### src/rtl/bht_resolver_pkg.sv
// Shared types and constants for the BHT resolution unit.
package bht_resolver_pkg;

  localparam int unsigned IM_ADDR_BIT = 10;

  // Queue entry is {pc, hit, guess}; pc and guess are IM_ADDR_BIT wide.
  localparam int unsigned HIT_W = 1;

  typedef enum logic {
    RES_RUN   = 1'b0,
    RES_FLUSH = 1'b1
  } res_state_e;

  function automatic int unsigned entry_width(int unsigned addr_bits);
    return 2 * addr_bits + HIT_W;
  endfunction

endpackage

### src/rtl/bht_resolver_queue.sv
// In-order circular buffer of fetch predictions with push, pop and clear.
module res_queue #(
  parameter int unsigned WIDTH = 21,
  parameter int unsigned DEPTH = 4,
  localparam int unsigned PW = $clog2(DEPTH),
  localparam int unsigned CW = $clog2(DEPTH) + 1
) (
  input  logic             clk,
  input  logic             rst,
  input  logic             push,
  input  logic             pop,
  input  logic             clear,
  input  logic [WIDTH-1:0] wdata,
  output logic             full,
  output logic [CW-1:0]    count,
  output logic [WIDTH-1:0] head
);

  logic [WIDTH-1:0] mem_q [DEPTH];
  logic [PW-1:0]    rd_q, rd_d, wr_q, wr_d;
  logic [CW-1:0]    cnt_q, cnt_d;

  always_comb begin
    rd_d  = rd_q;
    wr_d  = wr_q;
    cnt_d = cnt_q;
    if (clear) begin
      rd_d  = '0;
      wr_d  = '0;
      cnt_d = '0;
    end else begin
      // Power-of-two depth, so pointers wrap naturally.
      if (push) wr_d = wr_q + PW'(1);
      if (pop)  rd_d = rd_q + PW'(1);
      cnt_d = cnt_q + CW'(push) - CW'(pop);
    end
  end

  always_ff @(posedge clk) begin
    if (rst) begin
      rd_q  <= '0;
      wr_q  <= '0;
      cnt_q <= '0;
    end else begin
      rd_q  <= rd_d;
      wr_q  <= wr_d;
      cnt_q <= cnt_d;
    end
  end

  always_ff @(posedge clk) begin
    if (push && !clear) mem_q[wr_q] <= wdata;
  end

  assign full  = (cnt_q == CW'(DEPTH));
  assign count = cnt_q;
  assign head  = mem_q[rd_q];

endmodule

### src/rtl/bht_resolver.sv
// Retires fetch predictions in order, drives BHT updates and mispredict redirects.
// Optional BHT_RESOLVER_STATS_EN adds saturating branch/mispredict counters.
module bht_resolver #(
  parameter int unsigned IM_ADDR_BIT = bht_resolver_pkg::IM_ADDR_BIT,
  parameter int unsigned DEPTH = 4,
  localparam int unsigned CW = $clog2(DEPTH) + 1
) (
  input  logic                   clk,
  input  logic                   rst,
  input  logic                   en,
  input  logic                   f_valid,
  input  logic [IM_ADDR_BIT-1:0] f_pc,
  input  logic                   f_hit,
  input  logic [IM_ADDR_BIT-1:0] f_guess,
  input  logic                   x_valid,
  input  logic                   x_is_branch,
  input  logic                   x_taken,
  input  logic [IM_ADDR_BIT-1:0] x_target,
  output logic                   full,
  output logic [CW-1:0]          count,
  output logic                   w_en,
  output logic                   succeed,
  output logic [IM_ADDR_BIT-1:0] pc_before_g,
  output logic [IM_ADDR_BIT-1:0] g_addr,
  output logic                   redirect,
  output logic [IM_ADDR_BIT-1:0] redirect_addr,
`ifdef BHT_RESOLVER_STATS_EN
  output logic [15:0]            stat_branches,
  output logic [15:0]            stat_mispredicts,
`endif
  output logic                   underflow
);

  import bht_resolver_pkg::*;

  localparam int unsigned EW = entry_width(IM_ADDR_BIT);

  res_state_e             state_q, state_d;
  logic [EW-1:0]          head;
  logic [IM_ADDR_BIT-1:0] head_pc, head_guess, actual;
  logic                   head_hit, run, pop, push, mispredict, update, underflow_d;

  logic                   w_en_q, succeed_q, redirect_q, underflow_q;
  logic [IM_ADDR_BIT-1:0] pc_before_g_q, g_addr_q, redirect_addr_q;

  res_queue #(
    .WIDTH(EW),
    .DEPTH(DEPTH)
  ) u_queue (
    .clk   (clk),
    .rst   (rst),
    .push  (push),
    .pop   (pop),
    .clear (mispredict),
    .wdata ({f_pc, f_hit, f_guess}),
    .full  (full),
    .count (count),
    .head  (head)
  );

  assign head_pc    = head[EW-1 -: IM_ADDR_BIT];
  assign head_hit   = head[IM_ADDR_BIT];
  assign head_guess = head[IM_ADDR_BIT-1:0];

  always_comb begin
    run         = (state_q == RES_RUN);
    pop         = en && run && x_valid && (count != '0);
    actual      = (x_is_branch && x_taken) ? x_target : head_pc + IM_ADDR_BIT'(4);
    mispredict  = pop && (actual != head_guess);
    // Non-branches that hit in the BHT are aliases; update them so they decay.
    update      = pop && (x_is_branch || head_hit);
    push        = en && run && f_valid && (!full || pop) && !mispredict;
    underflow_d = underflow_q || (en && run && x_valid && (count == '0));
    state_d     = state_q;
    if (en) begin
      unique case (state_q)
        RES_RUN:   if (mispredict) state_d = RES_FLUSH;
        RES_FLUSH: state_d = RES_RUN;
        default:   state_d = RES_RUN;
      endcase
    end
  end

  always_ff @(posedge clk) begin
    if (rst) begin
      state_q         <= RES_RUN;
      w_en_q          <= 1'b0;
      succeed_q       <= 1'b0;
      redirect_q      <= 1'b0;
      underflow_q     <= 1'b0;
      pc_before_g_q   <= '0;
      g_addr_q        <= '0;
      redirect_addr_q <= '0;
    end else begin
      state_q     <= state_d;
      underflow_q <= underflow_d;
      w_en_q      <= update;
      redirect_q  <= mispredict;
      if (update) begin
        succeed_q     <= x_is_branch && x_taken;
        pc_before_g_q <= head_pc;
        g_addr_q      <= x_target;
      end
      if (mispredict) redirect_addr_q <= actual;
    end
  end

  assign w_en          = w_en_q;
  assign succeed       = succeed_q;
  assign pc_before_g   = pc_before_g_q;
  assign g_addr        = g_addr_q;
  assign redirect      = redirect_q;
  assign redirect_addr = redirect_addr_q;
  assign underflow     = underflow_q;

`ifdef BHT_RESOLVER_STATS_EN
  logic [15:0] br_q, mis_q;

  always_ff @(posedge clk) begin
    if (rst) begin
      br_q  <= '0;
      mis_q <= '0;
    end else begin
      if (update && x_is_branch && (br_q != 16'hFFFF)) br_q <= br_q + 16'd1;
      if (mispredict && (mis_q != 16'hFFFF))           mis_q <= mis_q + 16'd1;
    end
  end

  assign stat_branches    = br_q;
  assign stat_mispredicts = mis_q;
`endif

endmodule

### config.mk
export PLATFORM = asap7
export DESIGN_NAME = bht_resolver
export DESIGN_NICKNAME = d
export VERILOG_FILES = /design/src/rtl/bht_resolver_pkg.sv /design/src/rtl/bht_resolver_queue.sv /design/src/rtl/bht_resolver.sv
export SDC_FILE = /design/constraint.sdc
export NUM_CORES = 1
export LEC_CHECK = 0
export BUFFER_PORTS_ARGS = -buffer_cell BUFx2_ASAP7_75t_R
export CAP_MARGIN = 40
export CORE_MARGIN = 1
export CORE_UTILIZATION = 54
export CORNER = BC
export CTS_CLUSTER_DIAMETER = 15
export CTS_CLUSTER_SIZE = 12
export DETAILED_ROUTE_END_ITERATION = 6
export PLACE_DENSITY = 0.79
export SLEW_MARGIN = 0
export SYNTH_ARGS = -nofsm -noshare
export SYNTH_HDL_FRONTEND = slang
export SYNTH_SLANG_ARGS = --single-unit
### constraint.sdc
# times in ps, capacitances in fF
create_clock -name clk -period 370 [get_ports clk]
set_clock_uncertainty 5 [all_clocks]
set_input_delay 37 -clock clk [delete_from_list [all_inputs] [get_ports clk]]
set_output_delay 37 -clock clk [all_outputs]
set_load 2 [all_outputs]
==> flow_summary.toml, run 1 <==
[setup_path]
path_cells = "BUFx12f > BUFx4f > NAND2x1 > OA21x2 > AO221x1 > XNOR2x2 > AND3x1 > OA21x2 > AND5x1 > AO21x2 > AND3x1 > FAx1 > XNOR2x2 > XNOR2x2 > AND3x1"
cp.required_ps = 418
critPathKind = "reg -> reg"
critPathTopFamily = "simple AND/OR/NAND/NOR gates"
crit_fanout = 23
slowest_delay_ps = 49
critPathBufInv = 2
end_kind = "register"
cp_data_arrival_time_ps = 420
cpMaxStageDelayCell = "DFFHQNx2"
startpoint_type = "register"

[detailed_routing]
vias = 7147
final_antenna_net_count = 0
viasPerCell = 7.17
drcViolationCount = 0
dr_wl_m3_um = 978
wl_per_cell_um = 2.03
drt-initial-drc-count = 198
drt_wl_total_um = 2020
wl_m4_um = 232
firstDrtPassIters = 4
route.layer.m2.wl_um = 772

[cts]
path_clk_slew_ps = 13
cts_root_buf = "BUFx4"
cts_setup_buffers = 0
cts_buffer_depth = 2
insertion_delay_ps = 62
htreeDepth = 4
cts_buffers = 17
cts_tree = "built"
clock-sinks = 128

[placed_design]
gp_congestion = 0.551
place_area_um2 = 103
dp.final_hpwl_um = 1500
io_buffers = 75

[finish]
syn2layout_area_growth_pct = 17.5
fin_nets = 927
layout-drive-gt1-share_pct = 39.4
n_antenna_cell = 0
finalInstanceArea_um2 = 112

[timing]
fmax_mhz = 2690
slew_viol_final = 0
rsz0062_at_grt = "yes"
relSlewSlack_pct = 48.7
fin_setup_tns_ps = -2.33
hold_viol = 0
min_period_over_period_pct = 101
setup_viol = 1
setup_ws_ps = -2.33
fin_crit_ps = 372
worst_pin_slew_ps = 164

[grt]
grt-ovfl-total = 0
track_usage_pct = 10.8
grt_start_max_net_pins = 47
grt_pass1_vias = 6529
grt_pass1_wl_um = 3190

[logic_synthesis]
synth_cell_types = 40
synth_warnings = 1
synthesis.nets = 817
synth_ff_type = "DFFHQNx1"
ys_async_sr_fraction_pct = 0
avgSynthCellArea_um2 = 0.122
ys_seq_elements = 128
syn_inst = 778
syn_area_um2 = 94.9
yosysSeqAreaShare_pct = 39.3

[floorplan]
core_area_um2 = 171
die_w_um = 15.3
initial_utilization_pct = 55.4
die_h_um = 15.3
num_rows = 48
dieArea_um2 = 233
design.portCount = 76

[min_path]
hp-class = "in -> reg"

[power_and_ir_drop]
p_per_area_nw_per_um2 = 21900
ir_worst_vdd_mv = 5.25
p_leak_nw = 77.3

[status]
violations = "negative setup slack"
outcome = "finished with violations"

[run]
max_cap_viol_count = 0
==> metal layers <==
| layer | up-vias | track usage [%] | share of wire, % |
|---|---|---|---|
| M1 | 2808 | - | - |
| M2 | 3805 | 25.1 | 38 |
| M3 | 485 | 21.5 | 48 |
| M4 | 49 | 3.69 | 11 |
| M5 | 0 | 2.34 | 1.8 |
| M6 | 0 | 0 | 0 |
| M7 | - | 0 | 0 |
==> cell type report <==
type                       instances  area (um2)
sequential                       128        37.4
multi-input combinational        459        46.8
timing repair buffer             147        12.5
clock inverter                     7       0.642
clock buffer                      25        5.57
fill                             867        59.9
tap                               96        2.80
inverter                         135        5.96
==> sequential cells by signal (all words and copies together) (netlist names), 2 cells and up, named ones only <==
| name | count |
|---|---|
| u_queue.mem_q | 84 |
| g_addr | 10 |
| pc_before_g | 10 |
| redirect_addr | 10 |
| u_queue.count | 3 |
| u_queue.rd_q | 2 |
| u_queue.wr_q | 2 |
==> cell usage after synthesis, types with 5 or more instances <==
cell type	count	area (um2)
INVx1	133	5.82
DFFHQNx1	128	37.3
AND3x1	103	9.01
AO21x1	72	6.30
OA211x2	59	6.88
NAND2x1	54	4.72
AO21x2	40	4.08
BUFx2	39	2.84
OR2x2	27	2.36
NOR2x1	17	1.49
BUFx6f	11	1.60
OA21x2	11	1.12
XNOR2x2	11	1.76
AND2x2	9	0.787
AOI211x1	6	1.05
OR3x1	6	0.525
AOI21x1	5	0.583
==> final timing paths <==
path,start,to,slack [ps],cells past startpoint
max,register,u_queue.count[2],-2,15
min,en,state_q,3,4
max reg2reg,register,u_queue.count[2],-2,15
min reg2reg,pc_before_g[3],pc_before_g[3],36,1
==> worst reg2reg max path, stage by stage (launching register included) <==
cell	delay, ps
DFFHQNx2	49
BUFx12f	20
BUFx4f	29
NAND2x1	10
OA21x2	18
AO221x1	28
XNOR2x2	25
AND3x1	17
OA21x2	16
AND5x1	30
AO21x2	18
AND3x1	22
FAx1	16
XNOR2x2	24
XNOR2x2	21
AND3x1	17
==> cells by family after synthesis <==
group | synth area share, %
buffers and inverters | 11.7
AND/OR/NAND/NOR | 22.1
AO/OA/AOI/OAI | 23.9
flip-flops | 39.3
adder cells (fa/ha/maj) | 0.215
XOR/XNOR | 2.72
==> cells in the final DEF, fill, tap and decap left out, drive strengths merged, types with 9 or more instances in the layout <==
cell | synthesis | layout
AND2 | 9 | 9
AND3 | 103 | 103
AO21 | 112 | 112
BUF | 56 | 172
DFFHQN | 128 | 128
INV | 135 | 142
NAND2 | 54 | 54
NOR2 | 17 | 17
OA21 | 11 | 11
OA211 | 59 | 59
OR2 | 27 | 27
XNOR2 | 12 | 12
==> timing repair <==
action,CTS,global route
pin swaps,0,1
cloned,0,1
endpoints found under the hold margin,90,0
endpoints found under the setup margin,8,41
resized for setup,1,12
hold buffers,25,0
==> power breakdown <==
group          switching, W  leakage [nW]  total (W)  internal (W)
Clock              0.000234          5.88   0.000673      0.000439
Sequential        0.0000926          20.8   0.000888      0.000795
Combinational      0.000395          50.7   0.000883      0.000488
==> stage by stage <==
step / hold slack (ps) / power (W) / instances / worst slack (ps) / utilization (%)
2_1_floorplan: 34.1 / 0.00163 / 778 / -37.7 / -
3_3_place_gp: 37.0 / 0.00176 / 939 / -2.23 / 60.0
3_5_place_dp: 37.0 / 0.00177 / 939 / -4.23 / 60.0
4_1_cts: 2.55 / 0.00244 / 996 / 0.538 / 64.7
5_1_grt: 2.46 / 0.00251 / 997 / -7.52 / 65.1
6_report: 3.29 / 0.00244 / 997 / -2.33 / 65.1
No activity file was read; power rests on OpenSTA's default activity.
==> inputs of run 2 (changes only) <==
--- a/config.mk
+++ b/config.mk
@@ -14,6 +14,7 @@
 export CTS_CLUSTER_SIZE = 12
 export DETAILED_ROUTE_END_ITERATION = 6
 export PLACE_DENSITY = 0.79
+export REMOVE_ABC_BUFFERS = 1
 export SLEW_MARGIN = 0
 export SYNTH_ARGS = -nofsm -noshare
 export SYNTH_HDL_FRONTEND = slang
==> flow_summary.toml, run 2 (synthesized netlist as in run 1, its figures left out) <==
[power_and_ir_drop]
combPwrFrac_pct = 35.3
clockPowerShare_pct = 30.5
p_leak_nw = 80.3
p_int_w = 0.00187
ir_worst_vdd_mv = 5.43
power.switching_w = 0.000727
p_per_area_nw_per_um2 = 22800
seqPwrFrac_pct = 34.2
switching_share_pct = 28.0

[setup_path]
critPathKind = "reg -> reg"
cp_data_arrival_time_ps = 422
end_kind = "register"
r2r_slack_ps = -3
startpoint_type = "register"
reg2reg_to = "u_queue.mem_q[0][6]"
worstSetupEndpoint = "u_queue.mem_q[0][6]"
reg2reg_depth = 14
crit_fanout = 32
cp.required_ps = 419

[cts]
cts_root_buf = "BUFx4"
cts_tree = "built"
insertion_delay_ps = 65
path_clk_slew_ps = 12
cts_buffers = 17
cts_buffer_depth = 2
htreeDepth = 4
clock-sinks = 128

[placed_design]
io_buffers = 75
dp.final_hpwl_um = 1390
dp_slack_ps = -2.22
place_area_um2 = 103
gp_congestion = 0.563

[grt]
grt_pass1_wl_um = 3160
track_usage_pct = 10.6
grt-ovfl-total = 0
grt_start_max_net_pins = 39
grt_pass1_vias = 6534

[detailed_routing]
drt-initial-drc-count = 187
dr_wl_m3_um = 971
drt_wl_total_um = 1980
route.layer.m2.wl_um = 753
wl_per_cell_um = 1.98
drcViolationCount = 0
vias = 7126
final_antenna_net_count = 0
viasPerCell = 7.10
firstDrtPassIters = 4
wl_m4_um = 201

[floorplan]
core_area_um2 = 171
die_h_um = 15.3
design.portCount = 76
num_rows = 48
die_w_um = 15.3
dieArea_um2 = 233
initial_utilization_pct = 55.4

[finish]
largest_register_ffs = 84
n_antenna_cell = 0
post-route-util_pct = 66.4
final_cell_mix = "133 x INVx1, 127 x DFFHQNx1, 103 x AND3x1"
syn2layout_area_growth_pct = 19.9
largest_register = "u_queue.mem_q"
final_common_cell = "INVx1"
finalInstanceArea_um2 = 114
layout-drive-gt1-share_pct = 39.8
fin_nets = 934
nFillCells = 867

[run]
max_cap_viol_count = 0

[timing]
worst_pin_slew_ps = 162
rsz0062_at_grt = "yes"
relSlewSlack_pct = 49.4
setup_ws_ps = -3.19
fmax_mhz = 2680
fin_crit_ps = 373
whs_ps = 3.41
setup_viol = 16
hold_viol = 0
min_period_over_period_pct = 101
slew_viol_final = 0

[status]
outcome = "finished with violations"
violations = "negative setup slack"

[min_path]
hp-class = "in -> reg"
run 2: changes by cell type in the layout (fill, tap and decap cells not counted), sizes merged:
cell / before / now
BUF: 172 / 183
INV: 142 / 138
run 2: timing repair:
action	4_1_cts	5_1_grt
hold buffers	24	0
setup endpoints to repair	1	48
setup buffers	3	1
pin swaps	9	2
cloned	3	0
endpoints found under the hold margin	90	0
gates resized for setup	20	1
run 2: power groups by stage:
stage	clock (W)	combinational, W	sequential (W)
after floorplan	0	0.000699	0.000895
after global placement	0	0.000863	0.000900
after detailed placement	0	0.000875	0.000901
after CTS	0.000793	0.000906	0.000887
after global routing	0.000812	0.000951	0.000894
final	0.000792	0.000916	0.000886
run 2: metal layers:
layer	global-route usage, %	up-vias	part of all wire, %
M7	0	-	0
M6	0	0	0
M5	2.84	0	2.9
M4	3.01	56	10
M3	21.6	448	49
M2	24.1	3801	38
M1	-	2821	-
run 2: worst min-delay path by stage:
stage,from,to,depth (start not counted)
3_5_place_dp,pc_before_g[3],pc_before_g[3],1
5_1_grt,f_pc[0],u_queue.mem_q[0][11],4
3_3_place_gp,pc_before_g[3],pc_before_g[3],1
2_1_floorplan,rst,redirect_addr[0],1
6_report,en,state_q,4
4_1_cts,f_guess[5],u_queue.mem_q[2][5],4
run 2: critical path, cell delays in order (launching register included):
cell	delay [ps]
DFFHQNx2	53
BUFx6f	22
AND2x4	15
AOI211x1	13
OA222x2	38
BUFx6f	17
AO21x1	15
AO31x2	18
XNOR2x2	21
AND5x1	26
AO21x2	18
BUFx3	25
BUFx6f	27
AND3x1	22
AO21x2	12
run 2: layout make-up:
type	count	area [um2]	share of cell area [%]
Clock buffer	29	7.07	6.21
Clock inverter	3	0.321	0.282
Inverter	135	5.98	5.25
Multi-Input combinational cell	459	47.0	41.2
Sequential cell	128	37.3	32.8
Tap cell	96	2.80	2.46
Timing Repair Buffer	154	13.4	11.8
run 2: through the flow:
step / total power, W / setup TNS [ps] / cells
global placement: 0.00176 / 0 / 941
floorplan: 0.00159 / -44580 / 722
CTS: 0.00259 / -0.0245 / 1003
finish: 0.00259 / -27.3 / 1004
global route: 0.00266 / -159 / 1004
detailed placement: 0.00178 / -2.22 / 941
==> inputs of run 3 (changes only) <==
--- a/config.mk
+++ b/config.mk
@@ -13,7 +13,7 @@
 export CTS_CLUSTER_DIAMETER = 15
 export CTS_CLUSTER_SIZE = 12
 export DETAILED_ROUTE_END_ITERATION = 6
-export PLACE_DENSITY = 0.79
+export PLACE_DENSITY = 0.76
 export REMOVE_ABC_BUFFERS = 1
 export SLEW_MARGIN = 0
 export SYNTH_ARGS = -nofsm -noshare
==> flow_summary.toml, run 3 (synthesized netlist as in run 1, its figures left out) <==
[cts]
cts_buffer_depth = 2
insertion_delay_ps = 63
path_clk_slew_ps = 11
cts_root_buf = "BUFx4"
htreeDepth = 4
cts_tree = "built"
clock-sinks = 128
cts_buffers = 17

[placed_design]
io_buffers = 75
gp_congestion = 0.555
place_area_um2 = 103
dp.final_hpwl_um = 1390

[power_and_ir_drop]
combPwrFrac_pct = 35.4
p_per_area_nw_per_um2 = 22400
power_w = 0.00252
ir_worst_vdd_mv = 5.45
power.switching_w = 0.000716
p_int_w = 0.00180
seqPwrFrac_pct = 35.1
switching_share_pct = 28.4
clockPowerShare_pct = 29.5
p_leak_nw = 78.6

[setup_path]
crit_fanout = 35
critPathTopFamily = "compound AO/OA/AOI/OAI gates"
cp_data_arrival_time_ps = 425
path_common_cell = "OA211x2"
end_kind = "register"
critPathBufInv = 3
critPathKind = "reg -> reg"
startpoint_type = "register"
path_cells = "BUFx6f > NAND2x1 > OA211x2 > OR5x1 > OA211x2 > OA211x2 > XNOR2x1 > AND5x1 > AO21x2 > BUFx3 > BUFx12f > AND3x1 > AO21x2"
cp.required_ps = 419
r2r_slack_ps = -6
reg2reg_to = "u_queue.mem_q[1][7]"
slowest_delay_ps = 47
worstSetupEndpoint = "u_queue.mem_q[1][7]"
cpMaxStageDelayCell = "DFFHQNx2"
reg2reg_depth = 13
crit_cells = 13

[detailed_routing]
dr_wl_m3_um = 936
final_antenna_net_count = 0
viasPerCell = 7.01
drcViolationCount = 0
wl_m4_um = 218
drt-initial-drc-count = 208
wl_per_cell_um = 1.95
route.layer.m2.wl_um = 732
drt_wl_total_um = 1950
firstDrtPassIters = 6
vias = 7003

[timing]
setup_viol = 18
slew_viol_final = 0
worst_pin_slew_ps = 169
hold_viol = 0
fin_crit_ps = 376
rsz0062_at_grt = "yes"
fmax_mhz = 2660
setup_ws_ps = -6.18
relSlewSlack_pct = 47.1
min_period_over_period_pct = 102

[run]
max_cap_viol_count = 0

[floorplan]
die_h_um = 15.3
num_rows = 48
initial_utilization_pct = 55.4
dieArea_um2 = 233
design.portCount = 76
die_w_um = 15.3
core_area_um2 = 171

[finish]
syn2layout_area_growth_pct = 18.4
finalInstanceArea_um2 = 112
fin_nets = 929
final_cell_mix = "133 x INVx1, 127 x DFFHQNx1, 103 x AND3x1"
largest_register = "u_queue.mem_q"
layout-drive-gt1-share_pct = 39.2
n_antenna_cell = 0
nFillCells = 872
final_common_cell = "INVx1"
largest_register_ffs = 84

[grt]
grt_start_max_net_pins = 39
grt-ovfl-total = 0
track_usage_pct = 10.5
grt_pass1_wl_um = 3100
grt_pass1_vias = 6509

[min_path]
min_path_cells = 4
hp-class = "in -> reg"

[status]
violations = "negative setup slack"
outcome = "finished with violations"
==> run 3: cell type report <==
type | count | area (um2) | share of cell area [%]
tap | 96 | 2.80 | 2.49
timing repair buffer | 149 | 12.8 | 11.4
inverter | 135 | 5.95 | 5.29
multi-input combinational | 459 | 46.5 | 41.4
clock buffer | 28 | 6.52 | 5.80
sequential | 128 | 37.3 | 33.2
clock inverter | 4 | 0.423 | 0.376
==> run 3: how the worst min path moves through the flow <==
| stage | from | end | slack (ps) |
|---|---|---|---|
| global placement | pc_before_g[3] | pc_before_g[3] | 36 |
| floorplan | rst | redirect_addr[0] | 27 |
| finish | en | state_q | 4 |
| CTS | en | state_q | 2 |
| global route | en | state_q | 1 |
| detailed placement | pc_before_g[3] | pc_before_g[3] | 36 |
==> run 3: tightest hold or removal path, stage by stage <==
cell and delay [ps]:
BUFx2 10, BUFx2 13, NOR2x1 8, AO21x1 14
==> run 3: power groups by stage <==
| stage | combinational, W | sequential (W) | clock, W |
|---|---|---|---|
| after floorplan | 0.000699 | 0.000895 | 0 |
| after global placement | 0.000857 | 0.000900 | 0 |
| after CTS | 0.000881 | 0.000885 | 0.000748 |
| after global routing | 0.000927 | 0.000891 | 0.000767 |
| after detailed placement | 0.000867 | 0.000902 | 0 |
| final | 0.000891 | 0.000885 | 0.000745 |
==> run 3: routing by layer <==
layer  vias up  track usage, %  part of all wire (%)
M7           -               0                     0
M6           0               0                     0
M5           0            3.32                   3.1
M4          59            3.01                    11
M3         414            20.8                    48
M2        3718            23.8                    38
M1        2812               -                     -
==> run 3: per-stage QoR <==
step                TNS, ps  cells  setup slack, ps  utilization (%)  hold slack [ps]
global route           -296    999            -11.4             65.5             1.04
finish                -42.0    999            -6.18             65.5             4.08
floorplan            -44580    722             -425                -             26.7
detailed placement    -48.7    942            -4.36             60.1             36.3
global placement      -10.8    942            -1.23             60.1             36.4
CTS                   -1.17    999            -1.17             65.2             2.41
==> run 3: timing repair <==
| action | in CTS | in global routing |
|---|---|---|
| endpoints found under the hold margin | 90 | 0 |
| gates cloned | 1 | 0 |
| setup endpoints to repair | 13 | 85 |
| hold buffers | 24 | 0 |
| resized for setup | 2 | 8 |
| pin swaps | 0 | 1 |
| setup buffers | 0 | 0 |
